File: src/rtl/alu_pkg.sv
// alu_pkg: shared widths, opcode constants and the request record used by
// the ALU issue unit and its operation FIFO.
//   OP_W / DATA_W : control-code and operand widths
//   OP_*          : the five legal control codes (meaning defined by the ALU)
//   alu_req_t     : one queued operation {a, b, op}
//   is_legal_op   : 1 for codes 3'b000..3'b100, 0 for 3'b101..3'b111
package alu_pkg;

    localparam int OP_W   = 3;
    localparam int DATA_W = 4;

    localparam logic [OP_W-1:0] OP_ADD = 3'b000;
    localparam logic [OP_W-1:0] OP_SUB = 3'b001;
    localparam logic [OP_W-1:0] OP_AND = 3'b010;
    localparam logic [OP_W-1:0] OP_OR  = 3'b011;
    localparam logic [OP_W-1:0] OP_XOR = 3'b100;

    typedef struct packed {
        logic [DATA_W-1:0] a;
        logic [DATA_W-1:0] b;
        logic [OP_W-1:0]   op;
    } alu_req_t;

    // Legal codes are a contiguous range starting at zero.
    function automatic logic is_legal_op(input logic [OP_W-1:0] op);
        return (op <= OP_XOR);
    endfunction

endpackage

File: src/rtl/alu_op_fifo.sv
// alu_op_fifo: synchronous FIFO of pending ALU operations.
//   clk, rst       : clock, synchronous active-high reset (empties the FIFO)
//   push, push_data: write one entry; ignored when full
//   pop, pop_data  : pop_data is the head entry; pop removes it, ignored when empty
//   full, empty    : occupancy flags
//   count          : number of stored entries, 0..DEPTH
// No bypass: an entry written on an edge appears at the head only after it.
module alu_op_fifo
    import alu_pkg::*;
#(
    parameter int DEPTH = 4
) (
    input  logic                     clk,
    input  logic                     rst,
    input  logic                     push,
    input  alu_req_t                 push_data,
    input  logic                     pop,
    output alu_req_t                 pop_data,
    output logic                     full,
    output logic                     empty,
    output logic [$clog2(DEPTH):0]   count
);

    localparam int AW = $clog2(DEPTH);
    localparam int CW = AW + 1;

    alu_req_t        mem [DEPTH];
    logic [AW-1:0]   wr_ptr;
    logic [AW-1:0]   rd_ptr;
    logic            do_push;
    logic            do_pop;

    assign full     = (count == CW'(DEPTH));
    assign empty    = (count == '0);
    assign do_push  = push && !full;
    assign do_pop   = pop && !empty;
    assign pop_data = mem[rd_ptr];

    // Pointers wrap naturally because DEPTH is a power of two.
    always_ff @(posedge clk) begin
        if (rst) begin
            wr_ptr <= '0;
            rd_ptr <= '0;
            count  <= '0;
        end else begin
            if (do_push) begin
                wr_ptr <= wr_ptr + 1'b1;
            end
            if (do_pop) begin
                rd_ptr <= rd_ptr + 1'b1;
            end
            case ({do_push, do_pop})
                2'b10:   count <= count + 1'b1;
                2'b01:   count <= count - 1'b1;
                default: count <= count;
            endcase
        end
    end

    // Storage needs no reset; only the pointers define what is valid.
    always_ff @(posedge clk) begin
        if (do_push) begin
            mem[wr_ptr] <= push_data;
        end
    end

endmodule

File: src/rtl/alu_issue_unit.sv
// alu_issue_unit: queues ALU requests, drives an external combinational ALU
// from a registered issue stage and captures its outputs into a result record.
//   clk, rst                       : clock, synchronous active-high reset
//   in_valid/in_ready, in_a/b/op   : request handshake and payload
//   alu_a/alu_b/alu_control        : registered drive to the external ALU
//   alu_result/carry/zero          : combinational ALU outputs
//   out_valid/out_ready, out_*     : result handshake and registered record
//   fifo_count                     : current FIFO occupancy
// Handshakes: a transfer happens on a rising edge where valid and ready are
// both high; a producer holding valid keeps its payload stable until then,
// and ready never depends combinationally on valid.
// Pipeline: FIFO -> issue register -> result register; each stage may load
// on the same edge its contents move on, giving one result per cycle.
module alu_issue_unit
    import alu_pkg::*;
#(
    parameter int DEPTH = 4
) (
    input  logic                    clk,
    input  logic                    rst,
    input  logic                    in_valid,
    output logic                    in_ready,
    input  logic [DATA_W-1:0]       in_a,
    input  logic [DATA_W-1:0]       in_b,
    input  logic [OP_W-1:0]         in_op,
    output logic [DATA_W-1:0]       alu_a,
    output logic [DATA_W-1:0]       alu_b,
    output logic [OP_W-1:0]         alu_control,
    input  logic [DATA_W-1:0]       alu_result,
    input  logic                    alu_carry,
    input  logic                    alu_zero,
    output logic                    out_valid,
    input  logic                    out_ready,
    output logic [DATA_W-1:0]       out_result,
    output logic                    out_carry,
    output logic                    out_zero,
    output logic [OP_W-1:0]         out_op,
    output logic                    out_illegal,
    output logic [$clog2(DEPTH):0]  fifo_count
);

    alu_req_t head;
    logic     fifo_full;
    logic     fifo_empty;
    logic     push;
    logic     pop;
    logic     issue_valid;
    logic     issue_adv;

    assign in_ready  = !fifo_full;
    assign push      = in_valid && in_ready;
    assign issue_adv = issue_valid && (!out_valid || out_ready);
    assign pop       = !fifo_empty && (!issue_valid || issue_adv);

    alu_op_fifo #(.DEPTH(DEPTH)) u_fifo (
        .clk       (clk),
        .rst       (rst),
        .push      (push),
        .push_data ({in_a, in_b, in_op}),
        .pop       (pop),
        .pop_data  (head),
        .full      (fifo_full),
        .empty     (fifo_empty),
        .count     (fifo_count)
    );

    // Issue register: holds while the result stage is stalled.
    always_ff @(posedge clk) begin
        if (rst) begin
            issue_valid <= 1'b0;
            alu_a       <= '0;
            alu_b       <= '0;
            alu_control <= '0;
        end else if (pop) begin
            issue_valid <= 1'b1;
            alu_a       <= head.a;
            alu_b       <= head.b;
            alu_control <= head.op;
        end else if (issue_adv) begin
            issue_valid <= 1'b0;
        end
    end

    // Result register: illegal codes report a zeroed result with the flag set.
    always_ff @(posedge clk) begin
        if (rst) begin
            out_valid   <= 1'b0;
            out_result  <= '0;
            out_carry   <= 1'b0;
            out_zero    <= 1'b0;
            out_op      <= '0;
            out_illegal <= 1'b0;
        end else if (issue_adv) begin
            out_valid <= 1'b1;
            out_op    <= alu_control;
            if (is_legal_op(alu_control)) begin
                out_result  <= alu_result;
                out_carry   <= alu_carry;
                out_zero    <= alu_zero;
                out_illegal <= 1'b0;
            end else begin
                out_result  <= '0;
                out_carry   <= 1'b0;
                out_zero    <= 1'b0;
                out_illegal <= 1'b1;
            end
        end else if (out_ready) begin
            out_valid <= 1'b0;
        end
    end

endmodule

File: config.mk
export PLATFORM = asap7
export DESIGN_NAME = alu_issue_unit
export DESIGN_NICKNAME = d
export VERILOG_FILES = /design/src/rtl/alu_pkg.sv /design/src/rtl/alu_op_fifo.sv /design/src/rtl/alu_issue_unit.sv
export SDC_FILE = /design/constraint.sdc
export NUM_CORES = 1
export LEC_CHECK = 0
export BUFFER_PORTS_ARGS = -buffer_cell BUFx4_ASAP7_75t_R
export CAP_MARGIN = 20
export CORE_ASPECT_RATIO = 1.75
export CORE_MARGIN = 1.5
export CORE_UTILIZATION = 40
export CORNER = WC
export CTS_CLUSTER_SIZE = 8
export DETAILED_ROUTE_END_ITERATION = 10
export GPL_TIMING_DRIVEN = 0
export PLACE_DENSITY_LB_ADDON = 0.15
export SLEW_MARGIN = 20
export SYNTH_ARGS = -nofsm -noshare
export SYNTH_HDL_FRONTEND = slang
export SYNTH_SLANG_ARGS = --single-unit
File: constraint.sdc
# times in ps, capacitances in fF
create_clock -name clk -period 380 [get_ports clk]
set_clock_uncertainty 10 [all_clocks]
set_input_delay 19 -clock clk [delete_from_list [all_inputs] [get_ports clk]]
set_output_delay 19 -clock clk [all_outputs]
set_load 2 [all_outputs]
==> results_dict.tcl, run 1 <==
set metrics [dict create \
    status "completed" \
    maxSlewHeadroom 0.602 \
    hold_violations 0 \
    drc 0 \
    gp_congestion 0.508 \
    synthCells 425 \
    start_kind "flip-flop" \
    stdcell_area_sq_um 64.7 \
    die_y_microns 18.1 \
    synth_top_area_frac 0.416 \
    worstPathArrival_ps 453 \
    hold_class "input pin to flip-flop" \
    clock_latency_ps 94 \
    vias 3699 \
    required_ps 462 \
    p_per_area_nw_per_um2 9730 \
    dp.cells 580 \
    die_area_sq_um 210 \
    period_share 0.978 \
    io_pins 47 \
    multi_input_area_sq_um 23.1 \
    area_delta_synth_final_pct 24.6 \
    seq_area_sq_um 21.6 \
    grt_overflow_total 0 \
    fp.dieW_microns 11.6 \
    setup_viol 0 \
    slew_violations 0 \
    hold_ws_ps 4.76 \
    peakVddDrop_mv 2.57 \
    ff2ff_setup_slack_ps 9 \
    synthTopCellsByArea "DFFHQNx1 42%, AO21x1 7.2%, OA211x2 6.7%" \
    viasPerCell 5.89 \
    rsz0062_at_grt "true" \
    p_leak_nw 869 \
    wl_per_cell_microns 1.78 \
    period_minus_slack_ps 371 \
    drive_above_1_share 0.417 \
    cts_root_buf "BUFx4" \
    tritoncts "built" \
    portBuffers 45 \
    post-route-util 0.507 \
    grt_pass1_vias 3599 \
    placeableCoreArea_sq_um 128 \
    fill_cells 700 \
    synthDistinctLibCells 25 \
    ys.warnings.count 1 \
    grt_max_degree 14 \
    ant_nets 0 \
    syn_nets 446 \
    max_cap_violations 0 \
    synth.avg_cell_area_sq_um 0.122 \
    crit_fanout 14 \
    fin_nets 534 \
    ys_ff_latch 74 \
    setup.worst_path.end_class "flip-flop" \
    clock-sinks 74 \
    firstDrtPassIters 3 \
    syn_area_sq_um 51.9 \
    clk_pin_slew_worst_paths_ps 37 \
    grtUsageTotal 0.0665 \
    clockBufferDepth 2 \
    worst_slew_pin_slew_ps 127 \
    wl_mm 1.12 \
    layout.cells.non_filler 628 \
    start_util 0.407 \
    dpl.hpwl_microns 838 \
    grt_pass1_wl_mm 1.77 \
    drt_iter0_drc 63 \
    power_mw 0.629 \
    ys_seq_area_frac 0.416 \
    worst-setup-path-type "flip-flop to flip-flop" \
    antenna_cells 0 \
    h-tree-depth 3 \
    cts_buffers 9 \
    fmax_mhz 2690 \
    place_area_sq_um 59.7 \
    num_rows 55 \
    synth_top_area_cell "DFFHQNx1" \
]
[final cells by class]
class | instances | area share
multi-input combinational | 238 | 0.357
sequential | 74 | 0.334
timing repair buffer | 80 | 0.111
buffer | 35 | 0.0561
inverter | 75 | 0.0507
tap | 110 | 0.0496
clock buffer | 14 | 0.0395
clock inverter | 2 | 0.00271
[through the flow]
stage                     setup TNS [ps]  setup WS [ps]
after floorplan                        0           2.18
after global placement              -706          -25.1
after detailed placement            -757          -24.5
after CTS                              0           4.09
after global routing               -8.55          -2.24
final                                  0           8.54
[registers in the layout, indices dropped and copies added (netlist names)]
register,count
out_result,4
u_fifo.count,3
alu_a,4
u_fifo.wr_ptr,2
issue_valid,1
out_illegal,1
out_op,3
out_carry,1
alu_b,4
u_fifo.rd_ptr,2
alu_control,3
u_fifo.mem,44
out_zero,1
out_valid,1
[critical path, cell delays in order (launching register included)]
cell and delay (ps):
DFFHQNx1 110, AND3x4 63, OR2x6 41, BUFx12f 31
BUFx12f 33, OA211x2 50, BUFx6f 27
[per-layer routing]
metal	vias to the layer above	wire, microns	GRT usage
M4	33	63	0.0161
M7	-	0	0
M6	0	0	0
M1	1558	-	-
M5	0	36	0.0231
M2	1964	411	0.128
M3	144	604	0.152
[final timing paths]
kind | endpoint | startpoint | cells past startpoint
min reg2reg | out_illegal | out_illegal | 1
max reg2reg | alu_b[1] | u_fifo.count[0] | 6
max | alu_b[1] | u_fifo.count[0] | 6
min | u_fifo.mem[1][2] | in_op[2] | 4
[cells in the mapped netlist, drive strengths merged]
master / instances
NAND2: 34
AO21: 47
OR2: 4
DFFHQN: 74
NOR2: 8
AOI21: 3
OAI21: 3
AOI211: 1
NOR3: 1
BUF: 38
OA21: 21
OA211: 30
AND2: 17
AND3: 44
INV: 75
OR4: 13
OR3: 10
XNOR2: 2
[placed cells by master (no fill, tap or decap), types with 3 or more instances in the layout]
| cell | count |
|---|---|
| INVx1 | 75 |
| DFFHQNx1 | 74 |
| BUFx4 | 54 |
| BUFx2 | 50 |
| AO21x1 | 43 |
| AND3x1 | 38 |
| NAND2x1 | 33 |
| OA211x2 | 30 |
| OA21x2 | 21 |
| AND2x2 | 17 |
| OR4x1 | 13 |
| BUFx3 | 10 |
| OR3x1 | 10 |
| BUFx6f | 8 |
| NOR2x1 | 8 |
| AND3x2 | 5 |
| AO21x2 | 4 |
| OR2x2 | 3 |
| OAI21x1 | 3 |
| AOI21x1 | 3 |
| BUFx24 | 3 |
[report_power, final]
group / internal, mW / switching (mW) / leakage [nW] / total (mW)
Clock: 0.110 / 0.0682 / 53.5 / 0.178
Sequential: 0.255 / 0.0216 / 213 / 0.277
Combinational: 0.0982 / 0.0757 / 603 / 0.175
[cells by family after synthesis]
| group | Yosys count | share of synthesized area |
|---|---|---|
| and+or+nand+nor | 131 | 0.231 |
| xor gates and xnor gates | 2 | 0.00618 |
| buffers and inverters | 113 | 0.141 |
| DFF | 74 | 0.416 |
| AOI/OAI and AO/OA | 105 | 0.206 |
[repair_timing]
action | in CTS | in global routing
endpoints found under the setup margin | 44 | 18
endpoints found under the hold margin | 55 | 7
resized for setup | 1 | 1
hold buffers | 25 | 3
pin swaps | 2 | 5
setup buffers | 5 | 2
(Power assumes the default switching activity.)
==> inputs of run 2 (changes only) <==
Settings changed: SYNTH_HIERARCHICAL set to 1, SYNTH_MINIMUM_KEEP_SIZE set to 0.
==> run 2 against run 1 <==
Hold slack got worse by 3.4 ps. Register-to-register slack got worse by 49 ps. Sequential cell count rose by 2. Critical path depth rose by 4. Largest cell class unchanged. Sequential share of layout area fell by 1.0 points. The flow now finishes with violations (negative setup slack). Count of clock-buffer cells in the layout rose by 1. Largest power group unchanged. Via count rose by 2.2%.
==> results_dict.tcl, run 2 <==
set metrics [dict create \
    wl_per_cell_microns 1.82 \
    required_ps 442 \
    viasPerCell 5.84 \
    slew_violations 0 \
    async_flop_share 0 \
    placeableCoreArea_sq_um 128 \
    layout.cells.non_filler 647 \
    firstDrtPassIters 2 \
    grt_pass1_vias 3617 \
    hold_violations 0 \
    setup_ws_ps -40.1 \
    fp.dieW_microns 11.7 \
    synth.avg_cell_area_sq_um 0.124 \
    clk_pin_slew_worst_paths_ps 33 \
    gp_congestion 0.509 \
    start_kind "flip-flop" \
    p_int_mw 0.448 \
    m3_usage 0.168 \
    status "finished, violations left" \
    critPathTopFamily "simple AND/OR/NAND/NOR gates" \
    grt_max_degree 12 \
    p_per_area_nw_per_um2 9060 \
    io_pins 47 \
    start_util 0.409 \
    multi_input_area_sq_um 23.8 \
    cpPeakStageDelay_ps 84 \
    die_y_microns 18.1 \
    setup_tns_ps -1460 \
    peakVddDrop_mv 2.54 \
    cts_buffers 9 \
    synthCells 422 \
    clock-sinks 76 \
    synth_flop_cell "DFFHQNx1" \
    syn_area_sq_um 52.4 \
    portBuffers 46 \
    crit_chain "BUFx6f -> AND2x4 -> AND2x4 -> INVx4 -> AND2x4 -> AND3x1 -> OAI21x1 -> BUFx6f -> NAND2x1 -> OA21x2" \
    worst-setup-path-type "flip-flop to flip-flop" \
    use_m2 0.122 \
    period_minus_slack_ps 420 \
    grt_overflow_total 0 \
    synthTopCellsByCount "76 x DFFHQNx1, 67 x INVx1, 50 x AO21x1" \
    seq_area_sq_um 22.2 \
    tritoncts "built" \
    post-route-util 0.534 \
    dp.cells 578 \
    vias 3780 \
    synthTopCellsByArea "DFFHQNx1 42%, AO21x1 8.3%, NAND2x1 6.0%" \
    num_rows 55 \
    fmax_mhz 2380 \
    setup.worst_path.end_class "flip-flop" \
    ys.warnings.count 33 \
    clock_power_share 0.198 \
    violations "negative setup slack" \
    area_delta_synth_final_pct 30.8 \
    synthDistinctLibCells 30 \
    ys_seq_area_frac 0.423 \
    swShare 0.278 \
    worst_slew_pin_slew_ps 81.9 \
    switchingPower_mw 0.173 \
    hold_class "input pin to flip-flop" \
    comb_power_share 0.316 \
    clockBufferDepth 2 \
    p_leak_nw 957 \
    worstPathArrival_ps 483 \
    period_share 1.11 \
    drive_above_1_share 0.469 \
    drt_iter0_drc 63 \
    crit_fanout 6 \
    layout_commonest_cell "DFFHQNx1" \
    cpMaxStageDelayCell "DFFHQNx1" \
    dpl.hpwl_microns 774 \
    drc 0 \
    max_cap_violations 0 \
    wl_mm 1.18 \
    dpl_worst_slack_ps -52.9 \
    antenna_cells 0 \
    h-tree-depth 3 \
    ys_ff_latch 76 \
    synth_most_common_cell "DFFHQNx1" \
    die_area_sq_um 211 \
    grtUsageTotal 0.0692 \
    clock_latency_ps 92 \
    syn_nets 443 \
    fill_cells 732 \
    setup_viol 50 \
    synth_top_area_frac 0.423 \
    grt_pass1_wl_mm 1.81 \
    ant_nets 0 \
    maxSlewHeadroom 0.744 \
    cpMostUsedCell "AND2x4" \
    busiest_layer "M3" \
    synth_top_area_cell "DFFHQNx1" \
    grtUsagem4 0.0183 \
    seq_power_share 0.487 \
    largest_reg_flops 44 \
    cts_root_buf "BUFx4" \
    rsz0062_at_grt "true" \
    crit_buf_inv 3 \
    most-common-layout-cells "76 x DFFHQNx1, 65 x INVx1, 59 x BUFx2, 54 x BUFx4, 50 x AO21x1" \
    fin_nets 554 \
    top_register "u_fifo/mem" \
]
run 2: cell types whose count changed after synthesis, sizes merged, moves of 2 or more:
cell,delta
NOR2,+16
AO32,+6
OA211,-4
AND2,-5
INV,-7
BUF,+7
NAND2,+4
OR3,+5
OR4,-12
AO21,+3
OA21,+4
AND3,-26
DFFHQN,+2
run 2: final cells by class:
| type | instances | area share |
|---|---|---|
| Multi-Input combinational cell | 233 | 0.347 |
| Buffer | 33 | 0.0572 |
| Timing Repair Buffer | 112 | 0.156 |
| Clock buffer | 15 | 0.0249 |
| Sequential cell | 76 | 0.323 |
| Inverter | 68 | 0.0449 |
| Tap cell | 110 | 0.0468 |
run 2: path summary, 6_finish.rpt:
path,start,end,slack (ps),cells past startpoint
max,u_fifo/count[0],u_fifo/mem[0][5],-40,10
max reg2reg,u_fifo/count[0],u_fifo/mem[0][5],-40,10
min,rst,u_fifo/wr_ptr[1],1,4
min reg2reg,out_illegal,out_illegal,78,1
run 2: routing by layer:
layer / vias to the layer above / wire length (microns)
M5: 0 / 36
M4: 30 / 66
M3: 149 / 677
M6: 0 / 0
M1: 1569 / -
M2: 2032 / 394
M7: - / 0
run 2: worst register-to-register path, delay by kind of cell, from the launching register on:
kind | cells | stage delay [ps]
simple gates | 5 | 151
buf+inv | 3 | 88
flops | 1 | 84
compound gates | 2 | 68
run 2: repair_timing:
item | 4_1_cts | 5_1_grt
pin swaps | 16 | 9
hold endpoints to repair | 52 | 0
resized for setup | 49 | 22
hold buffers | 25 | 0
gates cloned | 8 | 0
setup buffers | 24 | 10
setup endpoints to repair | 60 | 62
run 2: power groups by stage:
stage | registers, mW | logic [mW] | clock network (mW)
after global routing | 0.305 | 0.206 | 0.130
after CTS | 0.300 | 0.193 | 0.124
after floorplan | 0.304 | 0.151 | 0
after global placement | 0.307 | 0.183 | 0
final | 0.302 | 0.196 | 0.123
after detailed placement | 0.307 | 0.184 | 0
run 2: cell families after synthesis:
family                 Yosys count  share of synthesized area
AND/OR/NAND/NOR                114                      0.199
XOR/XNOR                         3                    0.00918
buffers and inverters          113                      0.142
AO/OA/AOI/OAI                  116                      0.227
flip-flops                      76                      0.423
run 2: metrics by stage:
stage / instance area [sq um] / hold WS [ps] / total power [mW]
finish: 68.6 / 1.38 / 0.621
global route: 68.6 / 0.356 / 0.641
CTS: 67.3 / 1.95 / 0.616
detailed placement: 61.2 / 49.4 / 0.491
global placement: 61.2 / 48.2 / 0.490
floorplan: 53.3 / 0.322 / 0.455
==> inputs of run 3 (changes only) <==
Settings changed: PLACE_DENSITY_LB_ADDON 0.15 to not set.
==> run 3 against run 2 <==
Largest cell class unchanged. Critical path depth is the same. Maximum frequency shrank 0.77%. Sequential cell count unchanged. Clock power about the same. Register-to-register slack worse by 3 ps. The run still ends with negative setup slack unresolved. Global-route usage hardly changed. Combinational power rose by 2%. Count of clock-buffer cells in the layout stayed put. Total power up 1.0%. Via count decreased by 1.7%. Final cell count down 0.31%. Non-clock buffer count decreased by 2.
==> results_dict.tcl, run 3 (synthesis gave the netlist of run 2 again) <==
set metrics [dict create \
    peakVddDrop_mv 2.34 \
    hold_class "input pin to flip-flop" \
    fmax_mhz 2360 \
    placeableCoreArea_sq_um 128 \
    maxSlewHeadroom 0.747 \
    drc 0 \
    antenna_cells 0 \
    period_share 1.11 \
    clock_latency_ps 90 \
    layout.cells.non_filler 645 \
    wl_mm 1.17 \
    violations "negative setup slack" \
    setup_tns_ps -1492 \
    cts_root_buf "BUFx4" \
    grtUsageTotal 0.0690 \
    max_cap_violations 0 \
    worst-setup-path-type "flip-flop to flip-flop" \
    h-tree-depth 3 \
    fp.dieW_microns 11.7 \
    crit_chain "BUFx6f -> AND2x4 -> AND2x4 -> INVx4 -> AND2x4 -> AND3x1 -> OAI21x1 -> BUFx6f -> NAND2x2 -> OA21x2" \
    fin_nets 552 \
    start_kind "flip-flop" \
    setup_viol 54 \
    drt_iter0_drc 45 \
    clock-sinks 76 \
    required_ps 442 \
    top_register "u_fifo/mem" \
    largest_reg_flops 44 \
    viasPerCell 5.76 \
    dpl.hpwl_microns 774 \
    ant_nets 0 \
    most-common-layout-cells "76 x DFFHQNx1, 63 x INVx1, 55 x BUFx2, 55 x BUFx4, 50 x AO21x1" \
    portBuffers 46 \
    p_per_area_nw_per_um2 9030 \
    grt_pass1_vias 3770 \
    tritoncts "built" \
    io_pins 47 \
    cpPeakStageDelay_ps 84 \
    period_minus_slack_ps 423 \
    clockBufferDepth 2 \
    slew_violations 0 \
    status "finished, violations left" \
    fill_cells 707 \
    setup_ws_ps -43.3 \
    gp_congestion 0.508 \
    worst_slew_pin_slew_ps 80.8 \
    grt_pass1_wl_mm 1.83 \
    crit_fanout 5 \
    cpMostUsedCell "AND2x4" \
    cpMaxStageDelayCell "DFFHQNx1" \
    rsz0062_at_grt "true" \
    vias 3714 \
    dp.cells 578 \
    firstDrtPassIters 3 \
    start_util 0.409 \
    grt_overflow_total 0 \
    cts_buffers 9 \
    hold_violations 0 \
    grt_max_degree 12 \
    p_leak_nw 976 \
    clk_pin_slew_worst_paths_ps 35 \
    wl_per_cell_microns 1.81 \
    die_y_microns 18.1 \
    die_area_sq_um 211 \
    worstPathArrival_ps 485 \
    setup.worst_path.end_class "flip-flop" \
    drive_above_1_share 0.490 \
    num_rows 55 \
    layout_commonest_cell "DFFHQNx1" \
    area_delta_synth_final_pct 32.6 \
]
-- run 3: cell types whose count changed in the layout (fill, tap and decap cells not counted), moves of 2 or more --
cell / delta
NAND2x1: -7
BUFx12f: +2
INVx1: -2
BUFx2: -4
NOR2x1: -3
INVx2: +2
NOR2x2: +3
BUFx3: -3
NAND2x2: +7
-- run 3: per-layer routing --
metal  global-route usage  wire [microns]  vias to the layer above
M7                      0               0                        -
M6                      0               0                        0
M5                 0.0202              31                        0
M4                 0.0174              65                       32
M3                  0.169             674                      142
M2                  0.123             394                     1975
M1                      -               -                     1565
-- run 3: repair_timing --
item / in CTS / in global routing
gates resized for setup: 41 / 47
cloned: 6 / 0
setup buffers: 28 / 9
pin swaps: 24 / 20
hold endpoints to repair: 52 / 0
hold buffers: 25 / 0
endpoints found under the setup margin: 59 / 60
-- run 3: power by group --
group	internal [mW]	switching, mW
Sequential	0.268	0.0374
Clock	0.0619	0.0604
Combinational	0.121	0.0779
-- run 3: final cells by class --
class                           instances  area [sq um]  area share
Timing Repair Buffer                  111          11.1       0.160
Multi-Input combinational cell        233          24.4       0.351
Clock buffer                           15          1.71      0.0245
Sequential cell                        76          22.2       0.319
Inverter                               68          3.11      0.0447
Tap cell                              110          3.21      0.0462
Buffer                                 32          3.82      0.0550
-- run 3: per-stage QoR --
stage	hold WS (ps)	total power, mW	utilization	cell area, sq um	setup WS, ps
2_1_floorplan	0.322	0.455	-	53.3	-36.3
3_3_place_gp	46.4	0.490	0.477	61.2	-51.6
3_5_place_dp	46.7	0.491	0.477	61.2	-52.5
4_1_cts	0.355	0.616	0.524	67.3	-41.4
5_1_grt	0.402	0.648	0.542	69.5	-55.1
6_report	4.53	0.628	0.542	69.5	-43.3
-- run 3: worst paths after layout --
check                                      from               end  slack (ps)  depth (start not counted)
worst max-delay path            u_fifo/count[0]  u_fifo/mem[0][6]         -43                         10
worst min-delay path                        rst  u_fifo/wr_ptr[1]           5                          4
worst max register to register  u_fifo/count[0]  u_fifo/mem[0][6]         -43                         10
worst min register to register      out_illegal       out_illegal          77                          1
-- run 3: critical path: cells and delay by family, from the launching register on --
family,cells,cell delay [ps]
compound gates,2,67
flops,1,84
buf+inv,3,87
simple gates,5,149
